<file path="config.mk">
export PLATFORM = ihp-sg13g2
export DESIGN_NAME = sync_debounce_bank
export DESIGN_NICKNAME = d
export VERILOG_FILES = /design/src/rtl/sync_debounce_bank.sv
export SDC_FILE = /design/constraint.sdc
export NUM_CORES = 1
export LEC_CHECK = 0
export BUFFER_PORTS_ARGS = -buffer_cell sg13g2_buf_2
export CORE_AREA = 25 25 88 91
export DETAILED_ROUTE_END_ITERATION = 12
export DIE_AREA = 0 0 113 116
export PLACE_DENSITY = 0.75
export SLEW_MARGIN = 20
export SYNTH_ARGS = -nofsm -noshare
export SYNTH_HDL_FRONTEND = slang
export SYNTH_SLANG_ARGS = --single-unit
</file>
<file path="constraint.sdc">
create_clock -name clk -period 1.55 [get_ports clk]
set_clock_uncertainty 0.05 [all_clocks]
set_input_delay 0.31 -clock clk [delete_from_list [all_inputs] [get_ports clk]]
set_output_delay 0.31 -clock clk [all_outputs]
set_load 0.1 [all_outputs]
</file>
<file path="src/rtl/sync_debounce_bank.sv">
// Multi-channel input conditioner: N-stage synchroniser, consecutive-sample debounce and
// registered edge pulses per channel. Define STICKY_REQ_EN to add sticky request latches.
module sync_debounce_bank #(
  parameter int CHANNELS  = 4,
  parameter int STAGES    = 2,
  parameter int DB_CYCLES = 4
) (
  input  logic                clk,
  input  logic                Reset_n,
  input  logic [CHANNELS-1:0] async_in,
  output logic [CHANNELS-1:0] sync_out,
  output logic [CHANNELS-1:0] rise_pulse,
  output logic [CHANNELS-1:0] fall_pulse
`ifdef STICKY_REQ_EN
  ,
  input  logic [CHANNELS-1:0] req_clear,
  output logic [CHANNELS-1:0] req_sticky
`endif
);

  localparam int CNT_W = (DB_CYCLES > 1) ? $clog2(DB_CYCLES) : 1;
  localparam logic [CNT_W-1:0] CntMax = CNT_W'(DB_CYCLES - 1);

  if (STAGES < 2) begin : g_bad_stages
    $error("sync_debounce_bank: STAGES must be >= 2");
  end
  if (DB_CYCLES < 1) begin : g_bad_db_cycles
    $error("sync_debounce_bank: DB_CYCLES must be >= 1");
  end

  logic [CHANNELS-1:0] stage_q [STAGES];
  logic [CNT_W-1:0]    cnt_q   [CHANNELS];
  logic [CHANNELS-1:0] raw;

  assign raw = stage_q[STAGES-1];

  always_ff @(posedge clk) begin
    if (!Reset_n) begin
      for (int k = 0; k < STAGES; k++) begin
        stage_q[k] <= '0;
      end
      for (int i = 0; i < CHANNELS; i++) begin
        cnt_q[i] <= '0;
      end
      sync_out   <= '0;
      rise_pulse <= '0;
      fall_pulse <= '0;
    end else begin
      stage_q[0] <= async_in;
      for (int k = 1; k < STAGES; k++) begin
        stage_q[k] <= stage_q[k-1];
      end
      for (int i = 0; i < CHANNELS; i++) begin
        rise_pulse[i] <= 1'b0;
        fall_pulse[i] <= 1'b0;
        if (raw[i] == sync_out[i]) begin
          cnt_q[i] <= '0;
        end else if (cnt_q[i] == CntMax) begin
          // Mismatch has persisted DB_CYCLES samples: commit the new level.
          sync_out[i]   <= raw[i];
          rise_pulse[i] <= raw[i];
          fall_pulse[i] <= ~raw[i];
          cnt_q[i]      <= '0;
        end else begin
          cnt_q[i] <= cnt_q[i] + 1'b1;
        end
      end
    end
  end

`ifdef STICKY_REQ_EN
  logic [CHANNELS-1:0] rise_set;

  // Mirrors the condition that loads rise_pulse, so set lands on the same edge.
  always_comb begin
    rise_set = '0;
    for (int i = 0; i < CHANNELS; i++) begin
      rise_set[i] = (raw[i] != sync_out[i]) && (cnt_q[i] == CntMax) && raw[i];
    end
  end

  always_ff @(posedge clk) begin
    if (!Reset_n) begin
      req_sticky <= '0;
    end else begin
      req_sticky <= rise_set | (req_sticky & ~req_clear);
    end
  end
`else
  // No sticky request state in this build.
`endif

endmodule

</file>
# [Yosys cells after proc, flatten, opt, wreduce, memory -nomap -nowiden]
# Memories as Yosys holds them, arrays and structs flattened.
# Index checks and enable logic that the tools add are counted.
[classes] bitwise=27 n_eq_ne=8 mux=60 n_reduce_logical=8 n_addsub=4
[op_table] cell="1-bit two-way mux" count=46
[op_table] cell="2-bit two-way mux" count=12
[op_table] cell="1-bit OR" count=14
[op_table] cell="1-bit inverter" count=13
[op_table] cell="3-bit OR reduction" count=4
[op_table] cell="2-bit by 1-bit adder with 2-bit output (second input constant)" count=4
[op_table] cell="2-bit equality test (second input constant)" count=4
[op_table] cell="4-bit two-way mux" count=2
[op_table] cell="2-bit AND reduction" count=4
[op_table] cell="1-bit equality test" count=4
[word_totals] mem_count=2 ram_bits=16 word_cells=121 in_bits=6 register_bits=12 output_inout_bits=12
[memory_table] name="cnt_q" words=4 word_bits=2 rd=4 rd_clocked_by_memory_dff=0 wr=4 line="32" rtl="logic [CNT_W-1:0] cnt_q [CHANNELS];"
[memory_table] name="stage_q" words=2 word_bits=4 rd=2 rd_clocked_by_memory_dff=0 wr=2 line="31" rtl="logic [CHANNELS-1:0] stage_q [STAGES];"

# [Longest topological paths before layout]
# Gate-level depths: netlist of the first run.
[depth] word_depth=7 depth_mapped=3 mapped_depth_nobuf=3

# [Worst setup path before layout of the first run]
# OpenSTA, ideal clock, no wires.
[synth_path] path_type="reg2reg" from="register sync_out[0]" to="memory cnt_q[0][1] (netlist name)" path_buffers=0 t_required_ns=1.379 stages_incl_launch_ff=4 t_arrival_ns=0.811 period_less_slack_ns=0.981 setup_ns=0.121 slack_ns=0.569 cell_sequence="dfrbpq_1 > xor2_1 > nand2_1 > nor2_1"
[synth_rtl] item="start, declared" line="11" rtl="output logic [CHANNELS-1:0] sync_out,"
[synth_rtl] item="start signal, assigned by index" line="60" rtl="sync_out[i] <= raw[i];"
[synth_rtl] item="end, declared" line="32"

# [Worst setup path after layout of the first run]
[layout_path] from="register sync_out[0]" to="output sync_out[0]"
# No word-level cell between the ends.

==> results.md, run 1 <==
- In the routed layout, each cell is associated on average with a via count of 4.43.
- STA puts the critical path data arrival time at 0.69 ns.
- The clock net in this run drives a total of 28 sinks.
- The die is 116 microns tall.
- The site row count is 17.
- The final setup TNS is 0 ns.
- The routed design has approximately 2.4 mm of wire.
- The type of the tightest min-delay check is in -> reg.
- The number of synthesis warnings is 1.
- The post-CTS setup repair buffer count is 0.
- Counting the fill cells in the layout gives roughly 220.
- The synthesized instance count is 91.
- The well-tap cell count is 0.
- Synthesis inferred 28 register bits.
- The residual DRC count is 0.
- In the final routing, the length of wire on Metal2 measures roughly 1.4 mm.
- The share of the Yosys chip area taken by registers is 0.694.
- The number of nets with antenna violations after detailed routing is 0.
- Grouping stages by cell kind, the critical path spends the most delay in flip-flops.
- The global placement routability congestion is between 0.4 and 0.5.
- By count the netlist is led by dfrbpq_1, and2_1.
- The routed design uses 951 microns of Metal3 wire.
- The reported max-cap violation count is 0.
- The worst setup path is launched from a flip-flop.
- The die covers 13,100 sq um.
- The count of buffers inserted at the top-level ports is 17.
- On the worst path, the slowest cell contributes a delay of 0.25 ns.
- For this configuration, the core starts out at a cell density of 0.493.
- Of all cell types, the one taking the most synthesized area is dfrbpq_1.
- The post-synthesis cell area is 1980 sq um.
- The hold buffer count at cts is 0.
- The run finished with clean final reports.
- The total power draw is roughly 1.2 mW.
- The highest ir drop seen on vdd is 0.00357 V.
- The max-slew violation count came to 0.
- The reported leakage power is 111 nW.
- The final hold violation count is 0.
- The power per cell area is 512 nW/um^2.
- The wire length of the first global-routing pass is around 3.8 mm.
- The via count of the first global-routing pass is roughly 660.
- The most instantiated flip-flop cell in the synthesis netlist is dfrbpq_1.
- The maximum number of buffers from clock root to sink is 2.
- TritonCTS created 5 clock buffers.
- In the global route stage, overall resource usage came out at 0.0273.
- TritonCTS built the clock tree.
- The part of the cycle the worst path needs is 0.677.
- For this design the top-level I/O count stands at 18.
- The critical path goes through buf_2.
- The setup-violating endpoint count in the final report is 0.
- For the worst setup path, the data required time is 1.19 ns.
- Along the worst path, the maximum fanout reaches 5.
- The mean instance size in the synthesized netlist is 21.7 sq um.
- The die is 113 microns wide.
- At the later pin of the worst-skew pair, clock insertion delay measures 0.20 ns.
- The area growth from synthesis to layout is 19.1%.
- The number of unique standard cell types used by synthesis is 13.
- Entering global routing, the biggest net connects 9 pins.
- The hold-critical path endpoint is stage_q[0][2].
- The max-fanout violation count is 0.
- The number of antenna diodes in the final layout is 0.
- Setup repair after global routing left no endpoint under its margin.
- Headroom to the max-slew limit came out at 0.914.
- The hold path startpoint is async_in[2].
- The routed design uses 15 microns of Metal4 wire.
- The total congestion overflow after global routing is 0.
- At the pin with the least slew margin, the transition time is 0.217 ns.
- The slack of the worst reg-to-reg path is 0.84 ns.
- The slowest stage of the critical path is the dfrbpq_1 cell.
- In this run the critical register-to-register path is launched from cnt_q[0][0].
- The number of H-tree levels is 2.
- The type of the setup path with the least slack is reg -> out.
- dfrbpq_1 is the most common cell in the netlist.
- After clock tree synthesis, the repair step resized 0 gates.
- The iteration count of the initial detailed-routing pass is 4.
- The routed layout has 620 vias.
- By area the synthesized netlist is led by dfrbpq_1, and2_1, mux2_1.
- The fraction of layout cells with a size suffix above 1 is 0.157.
- Clock-pin slew was measured on the worst setup and hold paths at 0.08 ns.
- The count of cells along the worst hold path is 2.
- The buffer cell driving the clock tree root is buf_2.
- The shortest clock period the worst path allows after layout is around 1.0 ns.
- The worst register-to-register path has a depth of 3.
- In the final design database the tool counted 148 nets.
- The type of element capturing the critical path is an output port.
- The detailed router finished its first iteration with 25 violations.
- The maximum operating frequency is approximately 0.95 GHz.
- The number of antenna violations at the first check in global routing is 0.
- The floorplan step defined a core boundary enclosing 4010 sq um.
- Of the post-synthesis cell area, the dominant cell type holds 0.694.
- After detailed routing, the average wire length per cell comes to 17.1 microns.
- The number of buffer and inverter stages on the critical path is 1.
- The placed wire-length estimate after detailed placement is 1.92 mm.
- The end of the worst register-to-register path is sync_out[0].
[sequential cells by signal, summed over array words and instances (netlist names)]
signal	cells
cnt_q	8
fall_pulse	4
rise_pulse	4
stage_q	8
sync_out	4
[kinds of logic (layout without fill, tap and decap cells)]
logic type	count (synthesis)	after routing	share of synthesized area
xor+xnor	8	8	0.0587
flops	28	28	0.694
mux	4	4	0.0367
buf+inv	10	32	0.0385
other cells	1	28	0.00367
simple gates	40	40	0.169
[worst max path at each step]
stage                     depth (start not counted)       endpoint  slack [ns]   startpoint
after floorplan                                   3    cnt_q[0][1]        0.57  sync_out[0]
after global placement                            4  fall_pulse[2]        0.61      Reset_n
after detailed placement                          4  rise_pulse[0]        0.58      Reset_n
after CTS                                         1    sync_out[0]        0.48  sync_out[0]
after global routing                              1    sync_out[0]        0.43  sync_out[0]
final                                             1    sync_out[0]        0.50  sync_out[0]
[layer usage]
layer | share of wire | vias up | track usage
Metal3 | 0.40 | 5 | 0.0420
Metal5 | 0 | - | 0
Metal4 | 0.0063 | 0 | 0
Metal2 | 0.60 | 237 | 0.0700
Metal1 | - | 378 | -
[power breakdown]
| part | switching [mW] | internal [mW] |
|---|---|---|
| logic | 0.0156 | 0.00993 |
| clock network | 0.130 | 0.0650 |
| registers | 0.00528 | 0.980 |
[stage by stage]
step	instances	area (sq um)	util	hold slack, ns	setup WS [ns]
after CTS	140	2360	0.587	0.194	0.477
after detailed placement	135	2310	0.576	0.204	0.577
after floorplan	118	2170	-	0.199	0.569
final	140	2360	0.587	0.203	0.501
after global placement	135	2310	0.576	0.201	0.607
after global routing	140	2360	0.587	0.183	0.432
[layout make-up]
cell class / instances / area [sq um] / area share
clock buffer: 5 / 45.4 / 0.0193
sequential: 28 / 1370 / 0.582
multi-input combinational: 52 / 523 / 0.222
tie: 28 / 203 / 0.0863
timing repair buffer: 19 / 169 / 0.0716
inverter: 8 / 43.5 / 0.0185
[cell usage in the layout (no fill, tap or decap), types with 8 or more instances in the layout]
master	synthesis	routed
and2_1	12	12
buf_2	1	22
dfrbpq_1	28	28
inv_1	8	8
nand2_1	8	8
nor2_1	8	8
nor3_1	8	8
tiehi	1	28
Power figures use the tool's default switching activity.
==> inputs of run 2 (changes only) <==
clock period = 1 ns   (was 1.55 ns; I/O delays follow)
==> results.md, run 2 (synthesis gave the netlist of run 1 again) <==
- The run finished with clean final reports.
- The maximum number of pins on one net before global-route repair is 8.
- In the final layout, the share of cells above drive strength 1 is 0.163.
- The reported max-cap violation count is 0.
- The final hold violation count is 0.
- 18 I/O pins were placed.
- The final-stage net count is 149.
- The mean number of vias per cell is ~4.5.
- The number of nets with antenna violations after detailed routing is 0.
- At the worst endpoint, the required time is 0.75 ns.
- After detailed routing, the total wire length is 2.37 mm.
- The slowest cell on the critical path is dfrbpq_1.
- Prior to clock tree synthesis, the placed netlist has a worst setup slack of approximately 0.16 ns.
- The overall global routing resource usage is 0.0291.
- At the later pin of the worst-skew pair, clock insertion delay measures approximately 0.20 ns.
- Buffers added to address setup during post-CTS repair amount to 0.
- The number of antenna violations at the first check in global routing is 0.
- STA classifies the critical path startpoint as a flip-flop.
- The H-tree was split into 2 levels.
- The first global-routing pass estimated between 4 and 5 mm of wire.
- The relative slew slack is 0.912.
- Dividing the final minimum period by the clock period gives 0.904.
- The count of buffers inserted at the top-level ports is 17.
- The congestion estimate from routability-driven global placement came to just under 0.5.
- Setup repair after global routing left no endpoint under its margin.
- Setup violations remaining at the end of the flow were counted as 0.
- The total cell area at the placement stage is approximately 2300 sq um.
- The mean routed wirelength per cell is about 17 microns.
- Together, buffers and inverters on the worst path number 1.
- The via count of the first global-routing pass is 680.
- Power spread over the standard cell area amounts to 783 nW/um^2.
- The worst setup path is of the reg -> out kind.
- The synthesis-to-finish area growth is 20.6%.
- For this configuration, the core starts out at a cell density of 0.493.
- The maximum fanout count along the critical path is 5.
- The maximum number of buffers from clock root to sink is 2.
- The die extent in y is 116 microns.
- The critical path goes through buf_4.
- Leaving out fill and tap cells, the most frequent cells in the layout are dfrbpq_1, tiehi, buf_2, and2_1.
- The max-slew violation count came to 0.
- Global routing finished with a remaining overflow of 0.
- The cell sitting at the root of the clock tree is a buf_2.
- The flow inserted 0 tap cells.
- Clock-pin slew was measured on the worst setup and hold paths at ~0.07 ns.
- The placed wire-length estimate after detailed placement is 1.88 mm.
- The DRC violation total after the first TritonRoute iteration is 27.
- The residual DRC count is 0.
- In this run the core area contains 17 standard-cell rows.
- The max-fanout violation count is 0.
- The total of fill cells in the finished design is ~200.
- Summed over all cells, the static leakage comes to 114 nW.
- 0 antenna diodes ended up in the layout.
- The largest single stage delay on the critical path is ~0.25 ns.
- The horizontal die dimension is approximately 110 microns.
- The finished cells cover 2390 sq um.
- Adding up every negative setup slack in the final design gives 0 ns.
- The routed layout has 638 vias.
- The family of cells with the greatest summed delay on the critical path is flip-flops.
- The clock drives 28 sinks.
- The shortest clock period the worst path allows after layout is 0.904 ns.
- The largest registers in the layout are cnt_q: 8 flops, stage_q: 8 flops.
- The die covers 13,100 sq um.
- For this run, the top clock speed supported by timing is 1.11 GHz.
- The type of the tightest min-delay check is in -> reg.
- The clock tree from TritonCTS is done.
- The worst setup path is captured at an output port.
- The pre-antenna-repair detailed-routing pass consisted of 4 iterations.
- The hold buffer count at cts is 0.
- The worst-margin pin slew is ~0.22 ns.
- In the post-route analysis, the smallest setup slack over all paths is about 0.096 ns.
- The core box area is 4010 sq um.
- The worst-case IR drop observed on VDD is 0.00227 V.
- The number of buffers added by the clock tree synthesis step is 5.
- The critical path arrival is roughly 0.65 ns.
==> run 2: changes by cell type in the layout (fill, tap and decap cells not counted) <==
cell and delta:
buf_4 +4, buf_2 -3
==> run 2: per-stage QoR <==
stage	utilization	total power, mW	hold slack [ns]	cells
2_1_floorplan	-	1.59	0.199	118
3_3_place_gp	0.578	1.60	0.202	136
3_5_place_dp	0.578	1.60	0.203	136
4_1_cts	0.590	1.89	0.0841	141
5_1_grt	0.595	1.93	0.0666	141
6_report	0.595	1.87	0.0961	141
==> run 2: cell type report <==
class | count | area, sq um | share of cell area
multi-input combinational | 52 | 523 | 0.219
inverter | 8 | 43.5 | 0.0183
timing repair buffer | 20 | 200 | 0.0837
sequential | 28 | 1370 | 0.575
tie | 28 | 203 | 0.0852
clock buffer | 5 | 45.4 | 0.0190
==> run 2: timing repair <==
item / CTS / global route
hold endpoints to repair: 0 / 0
endpoints found under the setup margin: 0 / 4
gates resized for setup: 0 / 4
==> run 2: path summary, 6_finish.rpt <==
path,from,end,slack [ns],depth (start not counted)
worst max register to register,sync_out[2],cnt_q[2][1],0.27,3
worst min register to register,stage_q[0][2],stage_q[0][6],0.21,1
worst max-delay path,sync_out[1],sync_out[1],0.1,1
worst min-delay path,async_in[3],stage_q[0][3],0.1,2
==> run 2: routing by layer <==
layer | vias up | routed length [microns] | track usage
Metal5 | - | 0 | 0
Metal4 | 0 | 21 | 0
Metal3 | 5 | 998 | 0.0476
Metal2 | 255 | 1350 | 0.0710
Metal1 | 378 | - | -
==> run 2: report_power, final <==
part / switching (mW) / total (mW) / internal, mW
clock: 0.200 / 0.301 / 0.101
sequential: 0.00785 / 1.53 / 1.52
combinational: 0.0248 / 0.0412 / 0.0164
==> inputs of run 3 (changes only) <==
==> constraint.sdc (replaced) <==
create_clock -name clk -period 1 [get_ports clk]
set_clock_uncertainty 0.05 [all_clocks]
set_input_delay 0.05 -clock clk [delete_from_list [all_inputs] [get_ports clk]]
set_output_delay 0.05 -clock clk [all_outputs]
set_load 0.1 [all_outputs]
==> results.md, run 3 (synthesis gave the netlist of run 1 again) <==
- The run finished with clean final reports.
- The max-slew violation count is 0.
- Once the clock tree was built, the resizer swapped 0 gates to a different size.
- The wire length of the first global-routing pass is 4.25 mm.
- Once detail routing completed, the nets flagged for antenna violations numbered 0.
- Counting the fill cells in the layout gives 209.
- The clock tree from TritonCTS is done.
- Setup violations remaining at the end of the flow were counted as 0.
- Entering global routing, the biggest net connects 9 pins.
- The initial utilization of the core area, before any placement, comes to 0.493.
- At the later pin of the worst-skew pair, clock insertion delay measures 0.20 ns.
- The die is 113 microns wide.
- The reported leakage power is 107 nW.
- In this run the worst path has a maximum fanout of 1.
- The placed wire-length estimate after detailed placement is approximately 2.0 mm.
- The die extent in y is between 100 and 150 microns.
- The die area is 13,100 sq um.
- Before antenna repair, the detailed router went through 4 iterations.
- The worst setup path is captured at a flip-flop.
- The part of the cycle the worst path needs is 0.870.
- The total wire length after detailed routing is 2.52 mm.
- The highest ir drop seen on vdd is 0.00413 V.
- The overall global routing resource usage is 0.0302.
- The longest clock path from root to sink contains 2 buffers.
- For this run the aggregate overflow at the end of global routing stands at 0.
- Measured on the finished design, the core utilization comes to 0.614.
- The post-CTS setup repair buffer count is 0.
- The number of buffers added by the clock tree synthesis step is 5.
- After detailed routing, the average wire length per cell comes to 17.2 microns.
- The core box area is about 4000 sq um.
- In this run, placement finished with an instance count of 136.
- Max-cap violations in this run came to 0.
- The required time at the worst-slack endpoint is 1.05 ns.
- The setup path with the least slack is of type in -> reg.
- The number of sinks driven by the clock tree is 28.
- The final route contains 655 vias.
- Clock-pin slew was measured on the worst setup and hold paths at roughly 0.070 ns.
- The site row count is 17.
- The count of buffers added on input and output ports is 17.
- The largest registers in the layout are cnt_q: 8 flops, stage_q: 8 flops.
- STA puts the critical path data arrival time at 0.92 ns.
- Static timing analysis puts the maximum clock frequency at between 1 and 1.5 GHz.
- The final setup TNS is 0 ns.
- The number of standard cells in the final layout excluding fillers is 147.
- In the routed design, unresolved DRC markers number 0.
- The power per cell area is 767 nW/um^2.
- The tightest min-delay check is of the in -> reg type.
- The worst-margin pin slew is 0.219 ns.
- The mean number of vias per cell is 4.46.
- The area growth from synthesis to layout is 24.4%.
- The relative slew slack is 0.913.
- Of the cells placed in the final design, the portion with a size suffix greater than 1 is 0.150.
- In the layout the commonest cells are dfrbpq_1, tiehi, buf_2, and2_1.
- The final hold violation count is 0.
- The number of H-tree levels is 2.
- During tapcell insertion the tool placed 0 well taps.
- Setup repair after global routing left no endpoint under its margin.
- The DRC violation total after the first TritonRoute iteration is 39.
- The tree is rooted in a buf_2.
- The via count of the first global-routing pass was roughly 700.
- The number of antenna violations at the first check in global routing is 0.
- The total inserted antenna cells is 0.
- The max-fanout violation count was 0.
- For this run, the post-layout net count is 155.
- The element type at the critical path start is a primary input.
- 18 I/O pins were placed.
- Routability-driven placement finished with a final weighted congestion of 0.491.
- After layout, the minimum clock period comes to 0.870 ns.
run 3: power breakdown:
part	switching, mW	internal [mW]
clock network	0.204	0.101
registers	0.00785	1.52
logic	0.0268	0.0285
run 3: timing repair:
item,4_1_cts,5_1_grt
hold buffers,6,0
endpoints found under the hold margin,4,0
setup endpoints to repair,0,0
run 3: cell type report:
type / count / area [sq um] / area share
Timing Repair Buffer: 26 / 274 / 0.111
Clock buffer: 5 / 45.4 / 0.0184
Tie cell: 28 / 203 / 0.0826
Multi-Input combinational cell: 52 / 523 / 0.212
Sequential cell: 28 / 1370 / 0.558
Inverter: 8 / 43.5 / 0.0177
run 3: worst paths after layout:
check | slack, ns | to | startpoint | depth (start not counted)
min | 0.08 | sync_out[1] | Reset_n | 3
min reg2reg | 0.22 | stage_q[0][4] | stage_q[0][0] | 1
max | 0.13 | stage_q[0][1] | async_in[1] | 4
max reg2reg | 0.29 | cnt_q[0][1] | sync_out[0] | 3
run 3: critical path, cell delays in order:
cell	delay (ns)
dlygate4sd3_1	0.36
buf_2	0.08
and2_1	0.06
dlygate4sd3_1	0.36
run 3: per-stage QoR:
step | hold WS, ns | power (mW) | setup slack (ns) | cell area (sq um)
CTS | 0.0714 | 1.90 | 0.149 | 2460
global placement | 0.156 | 1.60 | 0.332 | 2320
floorplan | 0.0913 | 1.59 | 0.0185 | 2170
finish | 0.0760 | 1.89 | 0.130 | 2460
global route | 0.0629 | 1.95 | 0.131 | 2460
detailed placement | 0.157 | 1.60 | 0.297 | 2320
run 3: routing by layer:
| layer | vias to the layer above | routed length, microns | track usage |
|---|---|---|---|
| Metal1 | 392 | - | - |
| Metal2 | 255 | 1520 | 0.0795 |
| Metal3 | 6 | 984 | 0.0448 |
| Metal4 | 2 | 12 | 0 |
| Metal5 | - | 2 | 0 |
